--- src/rtl/cache_pkg.sv ---
// Shared definitions for the cache fill engine: fill-state encoding, default
// geometry and a constant-evaluable ceil(log2) helper.
package cache_pkg;

    localparam int DEF_ADDR_W          = 16;
    localparam int DEF_DATA_W          = 16;
    localparam int DEF_WORDS_PER_BLOCK = 8;
    localparam int DEF_MEM_LATENCY     = 4;

    typedef enum logic [1:0] {
        IDLE = 2'd0,
        FILL = 2'd1,
        DONE = 2'd2
    } fill_state_e;

    function automatic int clog2(input int value);
        int result;
        result = 0;
        for (int i = 0; i < 31; i++) begin
            if ((1 << i) < value) begin
                result = i + 1;
            end
        end
        return result;
    endfunction

endpackage

--- src/rtl/fixed_prio_arbiter.sv ---
// Combinational fixed-priority arbiter: the lowest set request index wins,
// and the grant is one-hot (all zero when nothing is requested).
module fixed_prio_arbiter #(
    parameter int NUM_REQ = 2
) (
    input  logic [NUM_REQ-1:0] req,
    output logic [NUM_REQ-1:0] grant
);

    // blocked[i] is set when any lower index is requesting
    logic [NUM_REQ-1:0] blocked;

    genvar gi;
    generate
        for (gi = 0; gi < NUM_REQ; gi++) begin : g_prio
            if (gi == 0) begin : g_first
                assign blocked[gi] = 1'b0;
            end else begin : g_rest
                assign blocked[gi] = blocked[gi-1] | req[gi-1];
            end
            assign grant[gi] = req[gi] & ~blocked[gi];
        end
    endgenerate

endmodule

--- src/rtl/cache_fill_ctrl.sv ---
// Multi-requester cache-miss fill engine: arbitrates misses, issues pipelined
// word reads for the whole block, streams returns into the data array, writes the tag.
module cache_fill_ctrl
    import cache_pkg::*;
#(
    parameter int ADDR_W          = DEF_ADDR_W,
    parameter int DATA_W          = DEF_DATA_W,
    parameter int WORDS_PER_BLOCK = DEF_WORDS_PER_BLOCK,
    parameter int MEM_LATENCY     = DEF_MEM_LATENCY,
    parameter int NUM_REQ         = 2
) (
    input  logic                               clk,
    input  logic                               rst,
    input  logic [NUM_REQ-1:0]                 miss_req,
    input  logic [NUM_REQ*ADDR_W-1:0]          miss_addr,
    output logic                               stall,
    output logic [NUM_REQ-1:0]                 grant,
    output logic                               mem_en,
    output logic [ADDR_W-1:0]                  mem_addr,
    input  logic                               mem_data_valid,
    input  logic [DATA_W-1:0]                  mem_data_in,
    output logic                               data_wr,
    output logic [clog2(WORDS_PER_BLOCK)-1:0]  data_wr_word,
    output logic [DATA_W-1:0]                  data_wr_data,
    output logic                               tag_wr,
    output logic [ADDR_W-1:0]                  fill_addr,
    output logic [NUM_REQ-1:0]                 fill_done
);

    localparam int WIDX_W = clog2(WORDS_PER_BLOCK);
    localparam int CNT_W  = WIDX_W + 1;
    // Two bytes per word, so the byte offset inside a block is one bit wider than the word index
    localparam int OFF_W  = WIDX_W + 1;
    localparam logic [ADDR_W-1:0] BASE_MASK   = ~ADDR_W'((1 << OFF_W) - 1);
    localparam logic [CNT_W-1:0]  BLOCK_WORDS = CNT_W'(WORDS_PER_BLOCK);
    localparam logic [CNT_W-1:0]  LAST_WORD   = CNT_W'(WORDS_PER_BLOCK - 1);

    generate
        if (WORDS_PER_BLOCK < 2 || (WORDS_PER_BLOCK & (WORDS_PER_BLOCK - 1)) != 0 ||
            MEM_LATENCY < 1 || NUM_REQ < 1) begin : g_param_check
            $error("cache_fill_ctrl: illegal parameter combination");
        end
    endgenerate

    fill_state_e          state_reg, state_next;
    logic [CNT_W-1:0]     issue_cnt_reg, issue_cnt_next;
    logic [CNT_W-1:0]     recv_cnt_reg, recv_cnt_next;
    logic [ADDR_W-1:0]    base_reg, base_next;
    logic [NUM_REQ-1:0]   grant_reg, grant_next;
    logic [NUM_REQ-1:0]   arb_grant;
    logic [ADDR_W-1:0]    sel_addr;

    fixed_prio_arbiter #(
        .NUM_REQ(NUM_REQ)
    ) u_arb (
        .req   (miss_req),
        .grant (arb_grant)
    );

    always_comb begin
        sel_addr = '0;
        for (int i = 0; i < NUM_REQ; i++) begin
            if (arb_grant[i]) begin
                sel_addr = miss_addr[i*ADDR_W +: ADDR_W];
            end
        end
    end

    always_ff @(posedge clk) begin
        if (rst) begin
            state_reg     <= IDLE;
            issue_cnt_reg <= '0;
            recv_cnt_reg  <= '0;
            base_reg      <= '0;
            grant_reg     <= '0;
        end else begin
            state_reg     <= state_next;
            issue_cnt_reg <= issue_cnt_next;
            recv_cnt_reg  <= recv_cnt_next;
            base_reg      <= base_next;
            grant_reg     <= grant_next;
        end
    end

    always_comb begin
        state_next     = state_reg;
        issue_cnt_next = issue_cnt_reg;
        recv_cnt_next  = recv_cnt_reg;
        base_next      = base_reg;
        grant_next     = grant_reg;
        mem_en         = 1'b0;
        mem_addr       = '0;
        data_wr        = 1'b0;
        data_wr_word   = '0;
        data_wr_data   = '0;
        tag_wr         = 1'b0;
        fill_done      = '0;

        case (state_reg)
            IDLE: begin
                if (|miss_req) begin
                    base_next      = sel_addr & BASE_MASK;
                    grant_next     = arb_grant;
                    issue_cnt_next = '0;
                    recv_cnt_next  = '0;
                    state_next     = FILL;
                end
            end
            FILL: begin
                if (issue_cnt_reg < BLOCK_WORDS) begin
                    mem_en         = 1'b1;
                    mem_addr       = base_reg + ADDR_W'({issue_cnt_reg, 1'b0});
                    issue_cnt_next = issue_cnt_reg + 1'b1;
                end
                // Returns arrive in issue order, so the receive count is the word index
                if (mem_data_valid) begin
                    data_wr       = 1'b1;
                    data_wr_word  = recv_cnt_reg[WIDX_W-1:0];
                    data_wr_data  = mem_data_in;
                    recv_cnt_next = recv_cnt_reg + 1'b1;
                    if (recv_cnt_reg == LAST_WORD) begin
                        tag_wr     = 1'b1;
                        state_next = DONE;
                    end
                end
            end
            DONE: begin
                fill_done  = grant_reg;
                grant_next = '0;
                state_next = IDLE;
            end
            default: begin
                state_next = IDLE;
            end
        endcase
    end

    assign grant     = grant_reg;
    assign fill_addr = base_reg;
    assign stall     = (state_reg != IDLE) | (|miss_req);

endmodule
--- config.mk ---
export PLATFORM = asap7
export DESIGN_NAME = cache_fill_ctrl
export DESIGN_NICKNAME = d
export VERILOG_FILES = /design/src/rtl/cache_pkg.sv /design/src/rtl/fixed_prio_arbiter.sv /design/src/rtl/cache_fill_ctrl.sv
export SDC_FILE = /design/constraint.sdc
export NUM_CORES = 1
export LEC_CHECK = 0
export ABC_AREA = 1
export BUFFER_PORTS_ARGS = -buffer_cell BUFx4_ASAP7_75t_R
export CAP_MARGIN = 10
export CORE_MARGIN = 1
export CORE_UTILIZATION = 47
export CORNER = WC
export CTS_BUF_LIST = BUFx16f_ASAP7_75t_R
export CTS_CLUSTER_SIZE = 24
export DETAILED_ROUTE_END_ITERATION = 8
export GPL_TIMING_DRIVEN = 0
export PLACE_DENSITY = 0.85
export SLEW_MARGIN = 40
export SYNTH_ARGS = -nofsm -noshare
export SYNTH_HDL_FRONTEND = slang
export SYNTH_SLANG_ARGS = --single-unit
export TNS_END_PERCENT = 30
--- constraint.sdc ---
# times in ps, capacitances in fF
create_clock -name clk -period 415 [get_ports clk]
set_input_delay 62.25 -clock clk [delete_from_list [all_inputs] [get_ports clk]]
set_output_delay 62.25 -clock clk [all_outputs]
set_load 3 [all_outputs]
==> reports/results.env, run 1 <==
CPMAXSTAGEDELAYCELL='DFFHQNx1_ASAP7_75t_R'
POST_SYNTHESIS_INSTANCE_AREA_UM2=26.81
CP_CELL_SEQUENCE='BUFx6f, INVx3, NAND3x2, BUFx6f, NOR2x1, BUFx4'
ROUTABILITY_DRIVEN_PLACEMENT_CONGESTION_RATIO=0.5244
POST-ROUTE-PERIOD-UTIL_PCT=97.33
SYNTHESIS.INSTANCES=232
FINAL_HOLD_VIOL_COUNT=0
LAYOUT.NETS=396
MAXSLEWVIOLCOUNT=0
LARGEST_REGISTER_FFS=12
DRC_ERRORS=0
CTS_BUFS_INSERTED=3
PATH_COMMON_CELL='BUFx6f_ASAP7_75t_R'
DIE-HEIGHT_UM=9.553
CTS.SINK_COUNT=24
P_SWITCHING_W=0.00005596
SW_FRAC_OF_TOTAL_PCT=29.77
RUN_STATUS='finished clean'
SYNTH_AREA_PER_CELL_UM2=0.1156
NFILLCELLS=295
NUMBER_OF_SYNTHESIS_WARNINGS=1
TIMING_LIMITED_MAXIMUM_FREQUENCY_GHz=2.476
IOS=112
PLACE_WORST_SETUP_SLACK_PS=13.05
CRITICAL_PATH_REQUIRED_PS=353
SYNTH.DISTINCT_CELLS=23
FINAL_AREA_UM2=40.37
DRT_FIRST_PASS_ITERS=3
LATER_PIN_CLOCK_LATENCY_IN_THE_SKEW_REPORT_PS=52
SYNTHTOLAYOUTAREAGROWTH_PCT=50.57
N_ANTENNA_CELL=0
POST_ROUTE_CLOCK_SKEW_PS=2.811
CORE-AREA_UM2=54.72
SEQUENTIALPOWERSHARE_PCT=33.9
DIE_W_UM=9.553
ANTENNA_LEFT=0
VIA_COUNT_OF_THE_FIRST_GLOBAL_ROUTING_PASS=2298
ROUTE.M3.WL_UM=279
VIA_PER_INST=5.724
CRIT_PATH_MAX_FANOUT=7
CTS_ROOT_BUF='BUFx16f_ASAP7_75t_R'
AREAL_POWER_DENSITY_OVER_THE_CELLS_nW_PER_UM2=4656
NUMBER_OF_VIAS_IN_THE_ROUTED_LAYOUT=2261
FIN_CRIT_PS=403.9
WORST_SLACK_PS=11.08
GLOBALROUTE.TOTALOVERFLOW=0
DRT-TOTAL-WL_UM=638
CLOCK_GROUP_SHARE_OF_TOTAL_POWER_PCT=30.8
HOLDBUFCOUNTCTS=0
SYNTH_SEQ_CELLS=24
DIEAREA_UM2=91.26
WORST_SETUP_PATH_END_KIND='output pin'
CRIT_FAMILY='buffers and inverters'
WORST-PATH-BUF-INV=4
PIN_COUNT_OF_THE_BIGGEST_NET_ENTERING_GLOBAL_ROUTING=13
CTS-ROOT-TO-SINK-BUFFERS=2
FIRST_ITER_VIOLATIONS=25
TOTAL_POWER_W=0.0001880
TIGHTEST_SLEW_PS=92.68
CRITPATHLAUNCHTYPE='flip-flop'
MAXCAPVIOLCOUNT=0
P_COMB_SHARE_PCT=35.3
M4_WIRELENGTH_UM=90
ROUTE.DETAILED.WL_PER_INST_UM=1.615
START_UTIL_PCT=49.00
YOSYSSEQAREASHARE_PCT=26.10
WORSTHOLDPATHTYPE='in -> reg'
SLEW-LIMIT-HEADROOM_PCT=71.04
CP_SLOWEST_STAGE_DELAY_PS=79
GLOBAL_ROUTE_WIRE_LENGTH_BEFORE_REPAIR_UM=1020
IO_BUFFERS=97
WL_M2_UM=221
CLK_PIN_SLEW_WORST_PATHS_PS=16
INTPOWER_W=0.0001314
TRITONCTS='done'
H-TREE-DEPTH=1
ROWS=27
DPL.HPWL_UM=518.8
RSZ0062_AT_GRT='true'
GLOBALROUTETOTALUTIL_PCT=8.777
PATH_CLASS='reg -> out'
PLACED_AREA_UM2=38.46
SETUP_VIOL=0
CP.ARRIVAL_PS=342
POWER_LEAKAGE_nW=599.0
DRIVE_GT1_SHARE_PCT=46.04
IRDROPWORSTVDD_uV=2132
[path summary, 6_finish.rpt]
kind | from | endpoint | slack (ps) | cells past startpoint
setup / recovery | state_reg[0] | mem_addr[9] | 11 | 6
hold / removal | miss_req[0] | fill_addr[4] | 52 | 3
setup reg to reg | state_reg[1] | fill_addr[13] | 98 | 6
hold reg to reg | grant[0] | grant[0] | 102 | 2
[through the flow]
stage	instances	hold WS (ps)	TNS [ps]	util, %
floorplan	236	79.31	0	-
CTS	393	51.69	0	73.19
global placement	387	100.8	0	70.29
finish	395	52.11	0	73.78
detailed placement	387	100.3	0	70.29
global route	395	55.02	-0.5765	73.78
[logic make-up after synthesis]
| family | count (synthesis) | synth area share, % |
|---|---|---|
| and+or+nand+nor | 111 | 40.24 |
| AOI/OAI and AO/OA | 48 | 21.70 |
| buffers and inverters | 48 | 11.80 |
| other | 1 | 0.1631 |
| DFF | 24 | 26.10 |
[Yosys cell counts]
cell / instances / share of area, %
BUFx4f_ASAP7_75t_R: 1 / 0.44
OA21x2_ASAP7_75t_R: 3 / 1.1
TIELOx1_ASAP7_75t_R: 1 / 0.16
BUFx2_ASAP7_75t_R: 11 / 3.0
AOI211x1_ASAP7_75t_R: 12 / 7.8
INVx3_ASAP7_75t_R: 2 / 0.54
OAI21x1_ASAP7_75t_R: 3 / 1.3
NAND2x2_ASAP7_75t_R: 4 / 2.2
NAND3x1_ASAP7_75t_R: 5 / 3.0
AOI21x1_ASAP7_75t_R: 15 / 6.5
BUFx6f_ASAP7_75t_R: 5 / 2.7
NOR3x1_ASAP7_75t_R: 3 / 1.8
AND2x2_ASAP7_75t_R: 17 / 5.5
AND3x1_ASAP7_75t_R: 18 / 5.9
AO21x1_ASAP7_75t_R: 15 / 4.9
DFFHQNx1_ASAP7_75t_R: 24 / 26
INVx2_ASAP7_75t_R: 1 / 0.22
INVx1_ASAP7_75t_R: 26 / 4.2
NOR2x1_ASAP7_75t_R: 44 / 14
NAND3x2_ASAP7_75t_R: 1 / 1.1
NAND2x1_ASAP7_75t_R: 18 / 5.9
BUFx3_ASAP7_75t_R: 2 / 0.65
AND2x4_ASAP7_75t_R: 1 / 0.54
[per-layer routing]
layer	share of wire [%]	GRT usage, %
M2	35	17.39
M3	44	16.80
M4	14	4.869
M5	7.2	4.031
M6	0	0
M7	0	0
[worst register-to-register path: cells and delay by family (launching register included)]
family,cells,stage delay (ps)
compound gates,1,33
buf+inv,2,97
flops,1,79
simple gates,3,85
[placed cells by master, fill, tap and decap left out]
cell type and n:
BUFx4_ASAP7_75t_R 97, NOR2x1_ASAP7_75t_R 43, INVx1_ASAP7_75t_R 26, DFFHQNx1_ASAP7_75t_R 24, AND3x1_ASAP7_75t_R 18, NAND2x1_ASAP7_75t_R 17, AND2x2_ASAP7_75t_R 17, AOI21x1_ASAP7_75t_R 15
AO21x1_ASAP7_75t_R 15, BUFx2_ASAP7_75t_R 13, AOI211x1_ASAP7_75t_R 12, BUFx6f_ASAP7_75t_R 8, NAND2x2_ASAP7_75t_R 5, TIELOx1_ASAP7_75t_R 5, NAND3x1_ASAP7_75t_R 4, OA21x2_ASAP7_75t_R 3
OAI21x1_ASAP7_75t_R 3, BUFx3_ASAP7_75t_R 3, BUFx16f_ASAP7_75t_R 3, NOR3x1_ASAP7_75t_R 2, NAND3x2_ASAP7_75t_R 2, INVx4_ASAP7_75t_R 1, INVx3_ASAP7_75t_R 1, NOR2x2_ASAP7_75t_R 1
NOR3x2_ASAP7_75t_R 1, AND2x4_ASAP7_75t_R 1, INVx2_ASAP7_75t_R 1
[what timing repair did]
item,CTS,global route
pin swaps,1,1
gates resized for setup,7,3
setup buffers,2,2
setup endpoints to repair,20,19
gates cloned,1,0
[final cells by class]
class,count,area (µm²),share of cell area (%)
plain buffers,19,1.852,4.586
clock buffers,3,0.9623,2.384
inverters,29,1.356,3.359
multi-input cells,159,16.99,42.07
flip-flops and latches,24,6.998,17.33
well taps,54,1.575,3.900
tie cells,5,0.2187,0.5417
repair buffers,102,10.42,25.82
[power groups by stage]
| stage | Combinational (W) | Sequential, W | Clock [W] |
|---|---|---|---|
| 2_1_floorplan | 0.0000405 | 0.0000645 | 0 |
| 3_3_place_gp | 0.0000635 | 0.0000650 | 0 |
| 3_5_place_dp | 0.0000639 | 0.0000650 | 0 |
| 4_1_cts | 0.0000658 | 0.0000638 | 0.0000582 |
| 5_1_grt | 0.0000691 | 0.0000640 | 0.0000595 |
| 6_report | 0.0000664 | 0.0000638 | 0.0000579 |
Power figures use the tool's default switching activity.
==> run 2: changes to the inputs <==
Settings changed: BUFFER_PORTS_ARGS -buffer_cell BUFx4_ASAP7_75t_R to unset, CORE_UTILIZATION 47 to 63, DONT_BUFFER_PORTS set to 1, PLACE_DENSITY 0.85 to 0.84, SKIP_LAST_GASP set to 1, TNS_END_PERCENT 30 to 20.
==> run 2 against run 1 <==
The run now ends with setup timing unresolved. Sequential cell count did not move. Via count fell by 18%. First-iteration DRC count fell by 32%. Clock skew fell by 0.74 ps. Die area fell by 20%. Critical path depth fell by 1. Hold slack got worse by 28 ps. Critical endpoint unchanged. Largest power group is now sequential cells. Highest routed layer unchanged.
==> reports/results.env, run 2 (same netlist as run 1, synthesis figures left out) <==
RUN_STATUS='complete, but fails checks'
VIOLATED_CHECKS='setup timing'
M4_WIRELENGTH_UM=79  # -12%
CTS_POST_SETUP_BUFFERS_INSERTED=0  # -2
POST_ROUTE_CLOCK_SKEW_PS=2.069  # -0.7415 ps
PIN_COUNT_OF_THE_BIGGEST_NET_ENTERING_GLOBAL_ROUTING=13  # unchanged
DRC_ERRORS=0  # unchanged
CLOCK_GROUP_SHARE_OF_TOTAL_POWER_PCT=35.1  # +4.3 points
SLEW-LIMIT-HEADROOM_PCT=55.46  # -16 points
VIA_PER_INST=6.540  # +14%
VIA_COUNT_OF_THE_FIRST_GLOBAL_ROUTING_PASS=1902  # -17%
P_COMB_SHARE_PCT=26.4  # -8.9 points
SEQUENTIALPOWERSHARE_PCT=38.5  # +4.6 points
CP_SLOWEST_STAGE_DELAY_PS=77  # -2 ps
DPL.HPWL_UM=434.4  # -16%
MAXCAPVIOLCOUNT=0  # unchanged
FIN_CRIT_PS=420.4  # +16.49 ps
CTS-ROOT-TO-SINK-BUFFERS=2  # unchanged
RSZ0062_AT_GRT='true'
LATER_PIN_CLOCK_LATENCY_IN_THE_SKEW_REPORT_PS=50  # about the same
HOLDBUFCOUNTCTS=0  # unchanged
INTPOWER_W=0.0001136  # -14%
CTS_BUFS_INSERTED=3  # unchanged
DIE-HEIGHT_UM=8.523  # -11%
ROUTE.DETAILED.WL_PER_INST_UM=1.814  # +12%
IO_BUFFERS=0  # -100%
WORST-PATH-BUF-INV=3  # -1
CPMAXSTAGEDELAYCELL='DFFHQNx1_ASAP7_75t_R'
TIGHTEST_SLEW_PS=142.5  # +49.85 ps
CTS.REPAIR.RESIZED=0  # -7
ROUTE.M3.WL_UM=204  # -27%
SW_FRAC_OF_TOTAL_PCT=31.13  # +1.4 points
FINAL_CELL_MIX='44 x NOR2x1_ASAP7_75t_R, 26 x INVx1_ASAP7_75t_R, 24 x DFFHQNx1_ASAP7_75t_R, 18 x NAND2x1_ASAP7_75t_R, 18 x AND3x1_ASAP7_75t_R'
FIRST_ITER_VIOLATIONS=17  # -32%
POWER_LEAKAGE_nW=328.5  # -45%
TIMING_LIMITED_MAXIMUM_FREQUENCY_GHz=2.379  # -3.9%
DP.CELLS=282  # -27%
POST-ROUTE-PERIOD-UTIL_PCT=101.3  # +4.0 points
CRITICAL_PATH_REQUIRED_PS=353  # about the same
AREAL_POWER_DENSITY_OVER_THE_CELLS_nW_PER_UM2=5645  # +21%
INSTANCES_NO_FILL=285  # -28%
MAXSLEWVIOLCOUNT=0  # unchanged
TRITONCTS='done'
WORSTHOLDPATHTYPE='in -> reg'
ROUTABILITY_DRIVEN_PLACEMENT_CONGESTION_RATIO=0.5290  # +0.88%
START_UTIL_PCT=66.63  # +18 points
FINAL_HOLD_VIOL_COUNT=0  # unchanged
ANTENNA_LEFT=0  # unchanged
N_ANTENNA_CELL=0  # unchanged
FINAL_CORE_UTILIZATION_PCT=72.79  # -0.99 points
GLOBALROUTETOTALUTIL_PCT=9.006  # +0.23 points
CRITPATHLAUNCHTYPE='flip-flop'
IOS=112  # unchanged
LAYOUT.NETS=294  # -26%
CP.ARRIVAL_PS=358  # +16 ps
DRT_FIRST_PASS_ITERS=3  # unchanged
LARGEST_REGISTER_FFS=12  # unchanged
GLOBAL_ROUTE_WIRE_LENGTH_BEFORE_REPAIR_UM=814  # -20%
DRIVE_GT1_SHARE_PCT=21.34  # -25 points
H-TREE-DEPTH=1  # unchanged
PATH_CLASS='reg -> out'
CP_CELL_SEQUENCE='BUFx6f, INVx3, NAND3x1, BUFx6f, NOR2x1'
DIEAREA_UM2=72.64  # -20%
NUMBER_OF_VIAS_IN_THE_ROUTED_LAYOUT=1864  # -18%
DRT-TOTAL-WL_UM=517  # -19%
MOSTFREQUENTLAYOUTCELL='NOR2x1_ASAP7_75t_R'
WL_M2_UM=176  # -20%
ROWS=23  # -15%
CRIT_FAMILY='buffers and inverters'
CTS_ROOT_BUF='BUFx16f_ASAP7_75t_R'
WORST_SLACK_PS=-5.413  # -16.49 ps
CRIT_PATH_MAX_FANOUT=10  # +3
DIE_W_UM=8.523  # -11%
IRDROPWORSTVDD_uV=2957  # +39%
SETUP_VIOL=16  # +16
CLK_PIN_SLEW_WORST_PATHS_PS=16  # about the same
P_SWITCHING_W=0.00005147  # -8.0%
CORE-AREA_UM2=40.24  # -26%
GLOBALROUTE.TOTALOVERFLOW=0  # unchanged
SYNTHTOLAYOUTAREAGROWTH_PCT=9.243
PATH_COMMON_CELL='BUFx6f_ASAP7_75t_R'
WORST_SETUP_PATH_END_KIND='output pin'
CTS.SINK_COUNT=24  # unchanged
run 2: changes by cell type in the layout (fill, tap and decap cells not counted), sizes merged:
cell,delta
BUF,-102
run 2: through the flow:
| stage | setup WS (ps) | hold WS (ps) | instance area (µm²) | TNS [ps] | total power [W] |
|---|---|---|---|---|---|
| floorplan | 70.33 | 79.31 | 26.99 | 0 | 0.0001050 |
| global placement | 48.97 | 79.71 | 28.33 | 0 | 0.0001086 |
| detailed placement | 48.96 | 80.83 | 28.33 | 0 | 0.0001089 |
| CTS | -7.381 | 25.43 | 29.29 | -113.9 | 0.0001660 |
| global route | -20.13 | 25.93 | 29.29 | -339.9 | 0.0001701 |
| finish | -5.413 | 24.42 | 29.29 | -74.05 | 0.0001654 |
run 2: cell type report:
class	count	area, µm²
Buffer	19	1.823
Inverter	29	1.341
Tap cell	46	1.341
Sequential cell	24	6.998
Clock buffer	3	0.9623
Multi-Input combinational cell	159	16.61
Fill cell	231	10.95
Tie cell	5	0.2187
run 2: worst paths after layout:
check | startpoint | to | slack (ps) | cells after the start
worst max register to register | state_reg[1] | fill_addr[10] | 109 | 6
worst max-delay path | state_reg[0] | mem_addr[9] | -5 | 5
worst min register to register | grant[0] | grant[0] | 101 | 2
worst min-delay path | miss_addr[4] | fill_addr[4] | 24 | 2
run 2: per-layer routing:
layer  global-route usage [%]  vias up  part of all wire, %
M7                          0        -                    0
M6                          0        0                    0
M5                      5.084        0                   11
M4                      4.965       60                   15
M3                      15.84      144                   39
M2                      18.86      918                   34
M1                          -      742                    -
run 2: power groups by stage:
stage / registers (W) / logic (W) / clock network, W
floorplan: 0.0000645 / 0.0000405 / 0
global placement: 0.0000649 / 0.0000437 / 0
detailed placement: 0.0000650 / 0.0000440 / 0
CTS: 0.0000637 / 0.0000441 / 0.0000583
global route: 0.0000639 / 0.0000461 / 0.0000602
finish: 0.0000637 / 0.0000437 / 0.0000580
==> run 3: changes to the inputs <==
==> constraint.sdc (replaced) <==
# times in ps, capacitances in fF
create_clock -name clk -period 415 [get_ports clk]
set_input_delay 20.75 -clock clk [delete_from_list [all_inputs] [get_ports clk]]
set_output_delay 20.75 -clock clk [all_outputs]
set_load 3 [all_outputs]
==> run 3 against run 2 <==
The flow now finishes without violations. Via count rose by 2.5%. Setup slack gained 41 ps. Cell area grew 3.0%. Highest routed layer unchanged.
==> reports/results.env, run 3 (same netlist as run 1, synthesis figures left out) <==
IO_BUFFERS=0  # unchanged
FINAL_CELL_MIX='44 x NOR2x1_ASAP7_75t_R, 26 x INVx1_ASAP7_75t_R, 24 x DFFHQNx1_ASAP7_75t_R, 23 x BUFx2_ASAP7_75t_R'
CRITICAL_PATH_REQUIRED_PS=394  # +41 ps
ROWS=23  # unchanged
VIA_PER_INST=6.434  # -1.6%
P_COMB_SHARE_PCT=27.2  # +0.8 points
TRITONCTS='done'
DRC_ERRORS=0  # unchanged
POST_ROUTE_CLOCK_SKEW_PS=2.379  # +0.3094 ps
DIE_W_UM=8.523  # unchanged
NUMBER_OF_VIAS_IN_THE_ROUTED_LAYOUT=1911  # +2.5%
POST-ROUTE-PERIOD-UTIL_PCT=91.35  # -10 points
CRIT_PATH_MAX_FANOUT=10  # unchanged
USE_M2_PCT=18.75  # -0.11 points
WORSTHOLDPATHTYPE='in -> reg'
START_UTIL_PCT=66.63  # unchanged
N_ANTENNA_CELL=0  # unchanged
CORE-AREA_UM2=40.24  # unchanged
DRT-TOTAL-WL_UM=540  # +4.4%
DRIVE_GT1_SHARE_PCT=25.10  # +3.8 points
GRT-BUSIEST-LAYER='M2'
FIN_CRIT_PS=379.1  # -41.30 ps
CTS_ROOT_BUF='BUFx16f_ASAP7_75t_R'
GLOBAL_ROUTE_WIRE_LENGTH_BEFORE_REPAIR_UM=844  # +3.7%
CTS.SINK_COUNT=24  # unchanged
SETUP_TOTAL_NEGATIVE_SLACK_PS=0  # +74.05 ps
CLK_PIN_SLEW_WORST_PATHS_PS=17  # about the same
INSTANCES_NO_FILL=297  # +4.2%
FIRST_ITER_VIOLATIONS=17  # unchanged
DIEAREA_UM2=72.64  # unchanged
CP_SLOWEST_STAGE_DELAY_PS=77  # about the same
GLOBALROUTE.TOTALOVERFLOW=0  # unchanged
ROUTABILITY_DRIVEN_PLACEMENT_CONGESTION_RATIO=0.5290  # unchanged
CTS_POST_SETUP_BUFFERS_INSERTED=0  # unchanged
SYNTHTOLAYOUTAREAGROWTH_PCT=12.51
POWER_LEAKAGE_nW=339.8  # +3.4%
CLOCK_GROUP_SHARE_OF_TOTAL_POWER_PCT=34.8  # -0.3 points
FINAL_HOLD_VIOL_COUNT=0  # unchanged
LARGEST_REGISTER_FFS=12  # unchanged
GRT.M3_USAGE_PCT=17.57  # +1.7 points
SLEW-LIMIT-HEADROOM_PCT=55.47  # about the same
DPL.HPWL_UM=434.4  # unchanged
CP.ARRIVAL_PS=358  # about the same
PATH_CLASS='reg -> out'
DIE-HEIGHT_UM=8.523  # unchanged
RSZ0062_AT_GRT='false'
ROUTE.DETAILED.WL_PER_INST_UM=1.818  # +0.23%
CRITPATHLAUNCHTYPE='flip-flop'
WORST_SETUP_PATH_END_KIND='output pin'
PLACED_AREA_UM2=28.33  # unchanged
VIA_COUNT_OF_THE_FIRST_GLOBAL_ROUTING_PASS=1961  # +3.1%
SW_FRAC_OF_TOTAL_PCT=31.35  # +0.22 points
GLOBALROUTETOTALUTIL_PCT=9.371  # +0.37 points
CP_CELL_SEQUENCE='BUFx6f, INVx3, NAND3x1, BUFx6f, NOR2x1'
TIGHTEST_SLEW_PS=142.5  # -0.03874 ps
MAXCAPVIOLCOUNT=0  # unchanged
H-TREE-DEPTH=1  # unchanged
DRT_FIRST_PASS_ITERS=3  # unchanged
IOS=112  # unchanged
IRDROPWORSTVDD_uV=2903  # -1.8%
LATER_PIN_CLOCK_LATENCY_IN_THE_SKEW_REPORT_PS=51  # about the same
LAYOUT.NETS=306  # +4.1%
MAXSLEWVIOLCOUNT=0  # unchanged
INTPOWER_W=0.0001147  # +1.0%
GRTUSAGEM4_PCT=5.260  # +0.30 points
TIMING_LIMITED_MAXIMUM_FREQUENCY_GHz=2.638  # +11%
P_SWITCHING_W=0.00005253  # +2.1%
PATH_COMMON_CELL='BUFx6f_ASAP7_75t_R'
ANTENNA_LEFT=0  # unchanged
SEQUENTIALPOWERSHARE_PCT=38.0  # -0.5 points
MOSTFREQUENTLAYOUTCELL='NOR2x1_ASAP7_75t_R'
FINAL_CORE_UTILIZATION_PCT=74.96  # +2.2 points
SETUP_VIOL=0  # -16
AREAL_POWER_DENSITY_OVER_THE_CELLS_nW_PER_UM2=5555  # -1.6%
PIN_COUNT_OF_THE_BIGGEST_NET_ENTERING_GLOBAL_ROUTING=13  # unchanged
RUN_STATUS='finished clean'
DP.CELLS=282  # unchanged
CTS_BUFS_INSERTED=3  # unchanged
CTS-ROOT-TO-SINK-BUFFERS=2  # unchanged
FINAL_AREA_UM2=30.17  # +3.0%
CPMAXSTAGEDELAYCELL='DFFHQNx1_ASAP7_75t_R'
[run 3: per-layer routing]
metal | share of wire [%] | wire length (µm) | vias to the layer above
M7 | 0 | 0 | -
M6 | 0 | 0 | 0
M3 | 42 | 228 | 144
M4 | 14 | 76 | 60
M1 | - | - | 766
M5 | 9.8 | 53 | 0
M2 | 34 | 181 | 941
[run 3: path summary, 6_finish.rpt]
kind / startpoint / to / slack (ps) / cells past startpoint
worst max-delay path: state_reg[0] / mem_addr[4] / 36 / 5
worst min-delay path: miss_req[1] / fill_addr[4] / 0.5 / 3
worst max register to register: state_reg[1] / fill_addr[10] / 107 / 6
worst min register to register: grant[0] / grant[0] / 102 / 2
[run 3: what timing repair did]
action	in CTS	in global routing
hold endpoints to repair	12	0
resized for setup	0	0
hold buffers	12	0
[run 3: power by group through the flow]
stage | logic (W) | clock network (W) | registers (W)
after global routing | 0.0000479 | 0.0000602 | 0.0000639
after detailed placement | 0.0000440 | 0 | 0.0000650
after global placement | 0.0000437 | 0 | 0.0000649
after CTS | 0.0000458 | 0.0000583 | 0.0000637
after floorplan | 0.0000405 | 0 | 0.0000645
final | 0.0000456 | 0.0000583 | 0.0000637
[run 3: final cells by class]
class | instances | area, µm²
multi-input combinational | 159 | 16.61
fill | 220 | 10.07
sequential | 24 | 6.998
buffer | 19 | 1.823
inverter | 29 | 1.341
tap | 46 | 1.341
clock buffer | 3 | 0.9623
timing repair buffer | 12 | 0.8748
tie | 5 | 0.2187
[run 3: critical path: cells and delay by family (launching register included)]
family	cells	cell delay [ps]
and+or+nand+nor	2	105
DFF	1	77
buffers and inverters	3	120
[run 3: through the flow]
stage               setup slack [ps]  hold slack, ps  total power (W)
floorplan                      111.8           37.81        0.0001050
global placement               90.47           38.21        0.0001086
detailed placement             90.46           39.33        0.0001089
CTS                            34.12           2.144        0.0001678
global route                   21.37           3.263        0.0001720
finish                         35.89          0.4536        0.0001676
